[config.mk]
export PLATFORM = asap7
export DESIGN_NAME = multi_timer
export DESIGN_NICKNAME = d
export VERILOG_FILES = /design/src/rtl/multi_timer.sv
export SDC_FILE = /design/constraint.sdc
export NUM_CORES = 1
export LEC_CHECK = 0
export BUFFER_PORTS_ARGS = -buffer_cell BUFx2_ASAP7_75t_R
export CAP_MARGIN = 20
export CORE_MARGIN = 1.5
export CORE_UTILIZATION = 45
export CORNER = TC
export DETAILED_ROUTE_END_ITERATION = 10
export REMOVE_ABC_BUFFERS = 1
export SLEW_MARGIN = 20
export SYNTH_ARGS = -nofsm -noshare
export SYNTH_HDL_FRONTEND = slang
export SYNTH_SLANG_ARGS = --single-unit
[constraint.sdc]
# times in ps, capacitances in fF
create_clock -name clk -period 770 [get_ports clk]
set_input_delay 115.5 -clock clk [delete_from_list [all_inputs] [get_ports clk]]
set_output_delay 115.5 -clock clk [all_outputs]
set_load 5 [all_outputs]
[src/rtl/multi_timer.sv]
// multi_timer: CHANNELS prescaled up-counters with compare match, periodic/one-shot modes and sticky irq.
// Define MULTI_TIMER_CHAIN_EN to let channel k>=1 count the match/wrap events of channel k-1.
module multi_timer #(
    parameter int CHANNELS        = 4,
    parameter int WIDTH           = 32,
    parameter int PRESCALER_WIDTH = 9,
    localparam int CH_W           = (CHANNELS > 1) ? $clog2(CHANNELS) : 1
) (
    input  logic                clk,
    input  logic                reset,
    input  logic                chipSelect,
    input  logic                write,
    input  logic                writeCommand,
    input  logic [CH_W-1:0]     channel,
    input  logic                regSelect,
    input  logic [31:0]         dataIn,
    output logic [31:0]         dataOut,
    output logic [CHANNELS-1:0] irq
);

    localparam logic [2:0] OP_DIV   = 3'd1;
    localparam logic [2:0] OP_START = 3'd2;
    localparam logic [2:0] OP_STOP  = 3'd3;
    localparam logic [2:0] OP_CLEAR = 3'd4;

    logic [CHANNELS-1:0][WIDTH-1:0]           counter_q, counter_d;
    logic [CHANNELS-1:0][WIDTH-1:0]           compare_q, compare_d;
    logic [CHANNELS-1:0][PRESCALER_WIDTH-1:0] divider_q, divider_d;
    logic [CHANNELS-1:0][PRESCALER_WIDTH-1:0] divide_by_q, divide_by_d;
    logic [CHANNELS-1:0]                      running_q, running_d;
    logic [CHANNELS-1:0]                      one_shot_q, one_shot_d;
    logic [CHANNELS-1:0]                      pending_q, pending_d;
    logic [CHANNELS-1:0]                      overflow_q, overflow_d;
    logic [CHANNELS-1:0]                      chained_w;
    logic [2:0]                               opcode;

    assign opcode = dataIn[2:0];
    assign irq    = pending_q;

`ifdef MULTI_TIMER_CHAIN_EN
    logic [CHANNELS-1:0] chained_q, chained_d;
    assign chained_w = chained_q;
`else
    assign chained_w = '0;
`endif

    always_comb begin
        logic                       sel, cmd, wr, chain_mode, div_tick, tick, wrap, hit, ev, prev_ev;
        logic [PRESCALER_WIDTH-1:0] div_last;
        logic [WIDTH-1:0]           nxt;

        counter_d   = counter_q;
        compare_d   = compare_q;
        divider_d   = divider_q;
        divide_by_d = divide_by_q;
        running_d   = running_q;
        one_shot_d  = one_shot_q;
        pending_d   = pending_q;
        overflow_d  = overflow_q;
`ifdef MULTI_TIMER_CHAIN_EN
        chained_d   = chained_q;
`endif
        sel = 1'b0; cmd = 1'b0; wr = 1'b0; chain_mode = 1'b0; div_tick = 1'b0;
        tick = 1'b0; wrap = 1'b0; hit = 1'b0; ev = 1'b0; prev_ev = 1'b0;
        div_last = '0;
        nxt = '0;

        for (int k = 0; k < CHANNELS; k++) begin
            sel = (channel == CH_W'(k));
            cmd = sel && chipSelect && writeCommand;
            wr  = sel && chipSelect && write && !writeCommand;
`ifdef MULTI_TIMER_CHAIN_EN
            chain_mode = (k != 0) && chained_q[k];
`else
            chain_mode = 1'b0;
`endif
            // divideBy of 0 acts as 1; >= also recovers if divideBy shrinks below the divider
            div_last = (divide_by_q[k] == '0) ? '0 : divide_by_q[k] - PRESCALER_WIDTH'(1);
            div_tick = (divider_q[k] >= div_last);
            if (running_q[k] && !chain_mode)
                divider_d[k] = div_tick ? '0 : divider_q[k] + PRESCALER_WIDTH'(1);

            tick = running_q[k] && (chain_mode ? prev_ev : div_tick)
                   && !(cmd && opcode == OP_STOP) && !(wr && !regSelect);
            nxt  = counter_q[k] + WIDTH'(1);
            wrap = (counter_q[k] == '1);
            hit  = (nxt == compare_q[k]);
            ev   = tick && (wrap || hit);

            if (tick) begin
                if (wrap)
                    overflow_d[k] = 1'b1;
                if (hit) begin
                    pending_d[k] = 1'b1;
                    if (one_shot_q[k]) begin
                        counter_d[k] = compare_q[k];
                        running_d[k] = 1'b0;
                    end else begin
                        counter_d[k] = '0;
                    end
                end else begin
                    counter_d[k] = nxt;
                end
            end
            prev_ev = ev;

            if (wr) begin
                if (regSelect)
                    compare_d[k] = dataIn[WIDTH-1:0];
                else
                    counter_d[k] = dataIn[WIDTH-1:0];
            end

            // commands are applied last so clear and stop override same-cycle tick results
            if (cmd) begin
                case (opcode)
                    OP_DIV:   divide_by_d[k] = dataIn[PRESCALER_WIDTH+2:3];
                    OP_START: begin
                        running_d[k]  = 1'b1;
                        divider_d[k]  = '0;
                        one_shot_d[k] = dataIn[3];
`ifdef MULTI_TIMER_CHAIN_EN
                        chained_d[k]  = dataIn[4];
`endif
                    end
                    OP_STOP:  running_d[k] = 1'b0;
                    OP_CLEAR: begin
                        pending_d[k]  = 1'b0;
                        overflow_d[k] = 1'b0;
                    end
                    default: ;
                endcase
            end
        end
    end

    always_ff @(posedge clk or negedge reset) begin
        if (!reset) begin
            counter_q   <= '0;
            compare_q   <= '0;
            divider_q   <= '0;
            divide_by_q <= '0;
            running_q   <= '0;
            one_shot_q  <= '0;
            pending_q   <= '0;
            overflow_q  <= '0;
        end else begin
            counter_q   <= counter_d;
            compare_q   <= compare_d;
            divider_q   <= divider_d;
            divide_by_q <= divide_by_d;
            running_q   <= running_d;
            one_shot_q  <= one_shot_d;
            pending_q   <= pending_d;
            overflow_q  <= overflow_d;
        end
    end

`ifdef MULTI_TIMER_CHAIN_EN
    always_ff @(posedge clk or negedge reset) begin
        if (!reset)
            chained_q <= '0;
        else
            chained_q <= chained_d;
    end
`endif

    always_comb begin
        dataOut = '0;
        for (int k = 0; k < CHANNELS; k++) begin
            if (reset && channel == CH_W'(k)) begin
                if (!regSelect) begin
                    dataOut = 32'(counter_q[k]);
                end else begin
                    dataOut[0] = running_q[k];
                    dataOut[1] = one_shot_q[k];
                    dataOut[2] = pending_q[k];
                    dataOut[3] = overflow_q[k];
                    dataOut[4] = chained_w[k];
                    dataOut[16 +: PRESCALER_WIDTH] = divide_by_q[k];
                end
            end
        end
    end

endmodule

==> metrics, run 1 <==
status=finished, final reports clean; vias in the first global route=27082; worst path arrival time=750 ps; vias=32156; Fin Clk Skew=10.8 ps; Final nets=3390; TNS Setup=0 ps; Clock Tree Buf Depth=3; total power draw=2.74 mW; CTS tree=done; post-synthesis cell count=3113; Area contributors post-synth=DFFASRHQNx1 (33%), AO21x1 (6.5%), NOR2x1 (6.2%), XNOR2x2 (4.9%), OA21x2 (4.6%); via-per-instance ratio=8.84; ys async rst share=100%; final WL=12.1 mm; Buffers on Ports=75; top_reg_cell synth=DFFASRHQNx1; Worst setup SP type=register; Min Hold Slack=25.7 ps; most common cell in the netlist=DFFASRHQNx1; Die Y=32.8 um; die footprint=0.00108 mm2; maximum capacitance violations=0; CP max FO=20; CTS Sinks=344; Yosys top cell by area=DFFASRHQNx1; Skew-Pair Late Insertion Delay=98 ps; minimum clock period=673 ps; Pleak=290 nW; Worst-Margin Slew=260 ps; Critical Path Sink Type=register; core area=876 um2; Final Slew Violations=0; H-Tree Depth=1; final weighted congestion in routability-driven placement=0.662; pin count of the biggest net entering global routing=88; Antenna Nets Post-Route=0; CTS root buf=BUFx8; CTS Buf Count=23; DR pass1 iterations=4; Final period util=87.4%; GRT Residual Overflow=0; row count=109; WL per Instance=3.32 um; Clk pin slew, worst setup/hold paths=18 ps; endpoints failing setup=0; unrepaired setup endpoints after global routing=no; type of the tightest min-delay check=in -> async; #FFs+latches synth=344; Worst Path Required=847 ps; Area after DPL=413 um2; final hold violation count=0; # fillers=4591; Die X-Extent=32.8 um; I/O pin cnt=76; Post-DP HPWL=8.83 mm; kind of critical path=reg -> reg; Post-CTS Resized=0; Remaining DRCs=0; VDD IR-drop max=2.19 mV; share of Yosys cell area claimed by the top area cell type=32.6%; # diodes=0; cell area after layout=423 um2; Avg Cell Area, Syn=0.128 um2; CTS Hold Bufs=0; Distinct cells, synth=44; Synth Warn #=1; Syn-to-layout area delta=6.00%; PD cells=6480 mW/mm2; max_slew headroom=18.7%; global-route wire length before repair=17.2 mm; Total GRT Usage=12.9%; # Post-CTS Setup Buffers=0; top post-synthesis cells by count=DFFASRHQNx1 (344), AO21x1 (295), NOR2x1 (281); post-synthesis sequential area ratio=32.6%; Starting Density=45.6%; fmax=1490 MHz; synthesized cell area=399 um2; initial DRC count=994; share of cells above drive strength 1=25.1%
==> stage by stage <==
stage,utilization (%),cells,setup WS (ps)
5_1_grt,48.4,3639,87.8
4_1_cts,48.2,3636,111
2_1_floorplan,-,3204,-0.0182
6_report,48.4,3639,97.0
3_5_place_dp,47.2,3595,116
3_3_place_gp,47.2,3595,124
==> cell type report <==
cell class,instances,area [um2],share of cell area [%]
timing repair buffer,121,10.6,2.50
clock buffer,30,8.02,1.89
tie,344,15.0,3.55
multi-input combinational,2269,239,56.5
tap,273,7.96,1.88
clock inverter,11,1.40,0.331
sequential,344,130,30.8
inverter,247,10.8,2.55
==> kinds of logic after synthesis <==
kind of cell | share of synthesized area, %
AOI/OAI and AO/OA | 24.5
xor gates and xnor gates | 7.39
adders and majority gates | 0.0985
buffers and inverters | 7.46
DFF | 32.6
other | 0.0109
and+or+nand+nor | 27.9
==> path summary, 6_finish.rpt <==
check | start | slack, ps | endpoint | depth (start not counted)
worst max-delay path | counter_q[65]$_DFF_PN0_ | 97 | counter_q[89]$_DFF_PN0_ | 10
worst min-delay path | reset | 26 | one_shot_q[1]$_DFFE_PN0P_ | 1
worst max register to register | counter_q[65]$_DFF_PN0_ | 97 | counter_q[89]$_DFF_PN0_ | 10
worst min register to register | overflow_q[0]$_DFF_PN0_ | 59 | overflow_q[0]$_DFF_PN0_ | 1
max in group asynchronous | reset | 501 | divide_by_q[33]$_DFFE_PN0P_ | 3
min in group clk | dataIn[27] | 54 | compare_q[91]$_DFFE_PN0P_ | 2
==> worst max-delay path, cell delays in order, from the launching register on <==
cell	delay, ps
DFFASRHQNx1	94
OR5x1	82
OR5x1	83
OR3x1	50
OR3x1	56
OR3x1	42
AND5x1	25
AND5x1	47
NAND3x1	98
AO21x1	40
OA211x2	26
==> sequential cells by signal (all words and copies together), names as in the netlist <==
register	count
compare_q	128
counter_q	128
divide_by_q	36
divider_q	36
irq	4
one_shot_q	4
overflow_q	4
running_q	4
==> power by group <==
part	leakage [nW]	switching (mW)	total [mW]	internal, mW
registers	62.0	0.298	1.01	0.709
logic	215	0.572	1.30	0.725
clock network	13.6	0.215	0.440	0.225
total	290	1.08	2.74	1.66
==> placed cells by master (no fill, tap or decap), types with 25 or more instances in the layout <==
cell	netlist	routed
DFFASRHQNx1	344	344
TIEHIx1	1	344
AO21x1	295	295
NOR2x1	281	281
INVx1	247	246
NAND2x1	189	189
OR3x1	184	184
AND3x1	182	182
OA21x2	179	179
OA211x2	144	144
XNOR2x2	121	121
OR4x1	94	94
BUFx2	230	75
AND2x2	73	73
AOI21x1	63	63
OAI21x1	63	63
XOR2x2	63	63
OR2x2	60	60
BUFx3	15	40
OR5x1	39	39
AND4x1	28	28
NOR3x1	27	27
AO221x1	25	25
==> layer usage <==
metal / vias up / wire length, um / global-route usage [%]
M7: - / 0 / 0
M6: 0 / 26 / 0.183
M5: 10 / 363 / 2.45
M4: 187 / 1540 / 3.79
M3: 2385 / 5910 / 26.5
M2: 18512 / 4250 / 30.1
M1: 11062 / - / -
(Power assumes the default switching activity.)
==> run 2: changes to the inputs <==
PLACE_DENSITY = 0.62   (was not set)
==> metrics, run 2 (synthesis results as in run 1) <==
status=finished, final reports clean; TNS Setup=0 ps (unchanged); worst setup margin=95.3 ps (-1.77 ps); largest registers=compare_q x128, counter_q x128; pin count of the biggest net entering global routing=90 (+2.3%); CTS root buf=BUFx8; Antenna Nets Post-Route=0 (unchanged); minimum clock period=675 ps (+1.77 ps); unrepaired setup endpoints after global routing=no; Final Slew Violations=0 (unchanged); final WL=11.8 mm (-2.6%); maximum capacitance violations=0 (unchanged); Remaining DRCs=0 (unchanged); Buffers on Ports=75 (unchanged); vias in the first global route=26857 (-0.83%); Final period util=87.6% (+0.23 points); GRT Residual Overflow=0 (unchanged); Starting Density=45.6% (unchanged); worst path arrival time=750 ps (about the same); PD cells=6480 mW/mm2 (about the same); type of the tightest min-delay check=in -> async; I/O pin cnt=76 (unchanged); Skew-Pair Late Insertion Delay=97 ps (about the same); CTS Buf Count=23 (unchanged); share of cells above drive strength 1=24.9% (-0.18 points); Syn-to-layout area delta=5.77%; core area=876 um2 (unchanged); VDD IR-drop max=2.53 mV (+16%); Worst setup SP type=register; Total GRT Usage=12.5% (-0.39 points); endpoints failing setup=0 (unchanged); global-route wire length before repair=16.8 mm (-2.7%); vias=31953 (-0.63%); WL per Instance=3.24 um (-2.4%); commonest cells after routing, fill and taps aside=DFFASRHQNx1 (344), TIEHIx1 (344), AO21x1 (295); CP max FO=20 (unchanged); CTS Hold Bufs=0 (unchanged); DR pass1 iterations=4 (unchanged); Clock Tree Buf Depth=3 (unchanged); CTS Sinks=344 (unchanged); Post-DP HPWL=8.67 mm (-1.8%); Post-CTS Resized=0 (unchanged); # Post-CTS Setup Buffers=0 (unchanged); kind of critical path=reg -> reg; max_slew headroom=9.32% (-9.4 points); # fillers=4591 (unchanged); Clk pin slew, worst setup/hold paths=16 ps (-3 ps); die footprint=0.00108 mm2 (unchanged); CTS tree=done; Worst Path Required=845 ps (-2 ps); row count=109 (unchanged); Final nets=3384 (-0.18%); Critical Path Sink Type=register; Pleak=288 nW (-0.71%); Worst-Margin Slew=290 ps (+30.0 ps); via-per-instance ratio=8.80 (-0.41%); fmax=1480 MHz (-0.26%); final weighted congestion in routability-driven placement=0.655 (-1.1%); Die Y=32.8 um (unchanged); pre-CTS setup slack=111 ps (-4.86 ps); Die X-Extent=32.8 um (unchanged); Fin Clk Skew=11.1 ps (+0.264 ps); H-Tree Depth=1 (unchanged); fin cells=3631 (-0.22%); Placed Cells incl. Taps=3590 (-0.14%); # diodes=0 (unchanged); final hold violation count=0 (unchanged); initial DRC count=910 (-8.5%)
[run 2: area by class of cell]
type                            instances  area, um2  area share, %
Multi-Input combinational cell       2269        239           56.6
Inverter                              247       10.8           2.56
Clock inverter                          7      0.831          0.197
Tap cell                              273       7.96           1.88
Tie cell                              344       15.0           3.56
Sequential cell                       344        130           30.9
Clock buffer                           32       8.34           1.97
Timing Repair Buffer                  115       9.90           2.34
[run 2: where the power goes]
part,switching (mW),internal [mW],total [mW],leakage [nW]
logic,0.571,0.725,1.30,213
clock network,0.205,0.230,0.435,13.6
registers,0.296,0.709,1.01,62.0
[run 2: through the flow]
stage / utilization (%) / cell area (um2) / hold WS [ps] / power, mW
CTS: 48.2 / 422 / 21.3 / 2.72
floorplan: - / 395 / 56.9 / 2.07
finish: 48.3 / 423 / 20.9 / 2.74
global route: 48.3 / 423 / 16.8 / 2.81
global placement: 47.1 / 413 / 58.6 / 2.27
detailed placement: 47.1 / 413 / 59.6 / 2.29
[run 2: final timing paths]
check / startpoint / end / slack, ps / cells past startpoint
max: counter_q[65]$_DFF_PN0_ / counter_q[89]$_DFF_PN0_ / 95 / 10
min: reset / divide_by_q[33]$_DFFE_PN0P_ / 21 / 1
max reg2reg: counter_q[65]$_DFF_PN0_ / counter_q[89]$_DFF_PN0_ / 95 / 10
min reg2reg: overflow_q[0]$_DFF_PN0_ / overflow_q[0]$_DFF_PN0_ / 60 / 1
max in group asynchronous: reset / counter_q[29]$_DFF_PN0_ / 459 / 3
min in group clk: dataIn[27] / compare_q[91]$_DFFE_PN0P_ / 54 / 2
[run 2: critical path: stages (launching register included)]
cell         delay [ps]
DFFASRHQNx1          94
OR5x1                83
OR5x1                82
OR3x1                48
OR3x1                55
OR3x1                42
AND5x1               26
AND5x1               48
NAND3x1             102
AO21x1               40
OA211x2              27
[run 2: per-layer routing]
layer  wire [um]  GRT usage, %  up-vias  part of all wire [%]
M1             -             -    11048                     -
M2          4190          29.8    18228                    36
M7             0             0        -                     0
M5           271          1.83        2                   2.3
M6             0             0        0                     0
M4          1550          3.52      190                    13
M3          5760          25.8     2485                    49
==> run 3: changes to the inputs <==
ABC_AREA = 1   (was not set)
==> metrics, run 3 <==
Sequential Power Share=27.5% (-9.2 points); r2r startpoint=counter_q[0]$_DFF_PN0_; pin count of the biggest net entering global routing=94 (+4.4%); most common cell after layout, fill and taps aside=NOR2x1; vias=34681 (+8.5%); CTS Sinks=344 (unchanged); Worst-Margin Slew=269 ps (-21.0 ps); PD cells=6820 mW/mm2 (+5.4%); final core occ=48.1% (-0.12 points); Min Hold Slack=13.7 ps (-7.24 ps); DR pass1 iterations=4 (unchanged); Yosys top cell by area=DFFASRHQNx1; Critical Path Sink Type=register; Final nets=4100 (+21%); pre-CTS setup slack=128 ps (+17.1 ps); CTS Hold Bufs=0 (unchanged); final weighted congestion in routability-driven placement=0.633 (-3.3%); row count=118 (+8.3%); Post-DP HPWL=10.2 mm (+17%); area of the multi-input gates=293 um2 (+23%); Crit path buffers/inverters=0 (unchanged); Avg Cell Area, Syn=0.122 um2 (-4.8%); Psw=1.64 mW (+53%); R2R setup slack=112 ps (+17 ps); CP max FO=17 (-15%); GRT Residual Overflow=0 (unchanged); unrepaired setup endpoints after global routing=no; Buffers on Ports=75 (unchanged); cell area after layout=490 um2 (+16%); # Post-CTS Setup Buffers=0 (unchanged); core area=0.00102 mm2 (+16%); Synth Warn #=1 (unchanged); Area contributors post-synth=DFFASRHQNx1 (28%), NOR2x1 (12%), NAND2x1 (8.8%), AOI21x1 (8.1%), XOR2x2 (6.1%); Clk pin slew, worst setup/hold paths=18 ps (+2 ps); Die Y=35.0 um (+6.7%); endpoints failing setup=0 (unchanged); initial DRC count=656 (-28%); Distinct cells, synth=39 (-11%); Total GRT Usage=12.4% (-0.12 points); minimum clock period=658 ps (-16.9 ps); Remaining DRCs=0 (unchanged); VDD IR-drop max=3.03 mV (+20%); Clock Tree Buf Depth=3 (unchanged); cells along the critical path=NOR2x2 -> NAND2x2 -> NOR2x2 -> NAND2x1 -> NOR2x1 -> NAND2x1 -> XNOR2x2 -> XOR2x2 -> OAI21x1 -> NOR2x1 -> NAND2x2 -> NOR2x2 -> NOR2x1 -> AOI21x1 -> AOI21x1; #FFs+latches synth=344 (unchanged); synthesized cell area=461 um2 (+15%); Cell Int Power=1.70 mW (+2.5%); Worst path max stage delay=101 ps (about the same); ys async rst share=100% (unchanged); WL per Instance=3.00 um (-7.6%); most common cell in the netlist=NOR2x1; Final Slew Violations=0 (unchanged); maximum capacitance violations=0 (unchanged); Placed Cells incl. Taps=4328 (+21%); storage element area=130 um2 (unchanged); Antenna Nets Post-Route=0 (unchanged); largest registers=compare_q x128, counter_q x128; Worst setup SP type=register; I/O pin cnt=76 (unchanged); CP delay by family, top=simple AND/OR/NAND/NOR gates; via-per-instance ratio=7.93 (-9.8%); top_reg_cell synth=DFFASRHQNx1; Simple-Gate Fraction of Synth Area=31.9% (+4.0 points); Adder-Cell Fraction of Synth Area=0.0285% (-0.070 points); CTS Buf Count=23 (unchanged); Skew-Pair Late Insertion Delay=99 ps (+2 ps); sw frac=49.0% (+9.8 points); post-synthesis sequential area ratio=28.3% (-4.3 points); fin cells=4371 (+20%); # fillers=5721 (+25%); Final period util=85.4% (-2.2 points); type of the tightest min-delay check=in -> async; slowest stage cell, crit path=DFFASRHQNx1; Syn-to-layout area delta=6.38%; CTS tree=done; Fin Clk Skew=11.3 ps (+0.253 ps); worst setup margin=112 ps (+16.9 ps); Pleak=335 nW (+16%); XOR/XNOR Fraction of Synth Area=6.65% (-0.74 points); crit path to=counter_q[17]$_DFF_PN0_; share of Yosys cell area claimed by the top area cell type=28.3% (-4.3 points); max_slew headroom=15.9% (+6.6 points); # diodes=0 (unchanged); post-synthesis cell count=3773 (+21%); final WL=13.1 mm (+11%); commonest cells after routing, fill and taps aside=NOR2x1 (628), INVx1 (473), NAND2x1 (464); share of cells above drive strength 1=13.9% (-11 points); final hold violation count=0 (unchanged); Worst R2R End=counter_q[17]$_DFF_PN0_; Critical Path Source=counter_q[0]$_DFF_PN0_; Area after DPL=480 um2 (+16%); global-route wire length before repair=18.7 mm (+11%); total power draw=3.34 mW (+22%); largest family of logic cells by synthesized area=simple AND/OR/NAND/NOR gates; fmax=1520 MHz (+2.6%); worst path arrival time=729 ps (-21 ps); Gate power share=59.0% (+12 points); CTS root buf=BUFx8; Stages on worst setup path=15 (+5); TNS Setup=0 ps (unchanged); top post-synthesis cells by count=NOR2x1 (628), INVx1 (479), NAND2x1 (464); Starting Density=45.2% (-0.37 points); Worst Path Required=841 ps (-4 ps); Reg2Reg Depth=15 (+5); Clock Power Share=13.4% (-2.5 points); die footprint=0.00123 mm2 (+14%); status=finished, final reports clean; Compound-Gate Fraction of Synth Area=25.1% (+0.60 points); Post-CTS Resized=0 (unchanged); Die X-Extent=35.0 um (+6.7%); vias in the first global route=29152 (+8.5%); kind of critical path=reg -> reg; H-Tree Depth=1 (unchanged)
==> run 3: cell count changes after synthesis, moves of 103 or more <==
cell,change
AOI21x1,+258
INVx1,+232
NAND2x1,+275
NAND3x1,+110
NOR2x1,+347
OA211x2,-139
OAI22x1,+103
OR3x1,-169
XNOR2x2,-107
XOR2x2,+113
==> run 3: how the worst min path moves through the flow <==
stage,endpoint
floorplan,irq[0]$_DFF_PN0_
global placement,irq[1]$_DFF_PN0_
detailed placement,irq[2]$_DFF_PN0_
CTS,compare_q[125]$_DFFE_PN0P_
global route,counter_q[125]$_DFF_PN0_
finish,counter_q[125]$_DFF_PN0_
==> run 3: area by class of cell <==
type                       count  area share [%]
sequential                   344            26.6
inverter                     482            4.34
tap                          296            1.76
clock buffer                  34            1.78
timing repair buffer         130            2.49
clock inverter                 6           0.113
multi-input combinational   2735            59.8
tie                          344            3.07
==> run 3: kinds of logic after synthesis <==
group                      Yosys count
other                                1
buffers and inverters              693
xor gates and xnor gates           191
AOI/OAI and AO/OA                 1039
DFF                                344
adders and majority gates            1
and+or+nand+nor                   1504
==> run 3: metal layers <==
| metal | routed length (um) | vias up | global-route usage [%] |
|---|---|---|---|
| M1 | - | 12428 | - |
| M2 | 4980 | 19812 | 30.4 |
| M3 | 6390 | 2256 | 25.5 |
| M4 | 1350 | 179 | 2.07 |
| M5 | 332 | 4 | 1.98 |
| M6 | 19 | 2 | 0.417 |
| M7 | 17 | - | 0.407 |
==> run 3: power groups by stage <==
stage               clock network, mW  logic [mW]  registers [mW]
floorplan                           0        1.74           0.870
global placement                    0        1.95           0.925
detailed placement                  0        1.96           0.925
CTS                             0.451        1.96           0.916
global route                    0.468        2.06           0.929
finish                          0.449        1.97           0.921
==> run 3: worst reg2reg max path, stage delays in order (launching register included) <==
cell and delay [ps]:
DFFASRHQNx1 101, NOR2x2 48, NAND2x2 53, NOR2x2 50, NAND2x1 30, NOR2x1 21
NAND2x1 27, XNOR2x2 48, XOR2x2 35, OAI21x1 11, NOR2x1 16, NAND2x2 60
NOR2x2 70, NOR2x1 34, AOI21x1 15, AOI21x1 15
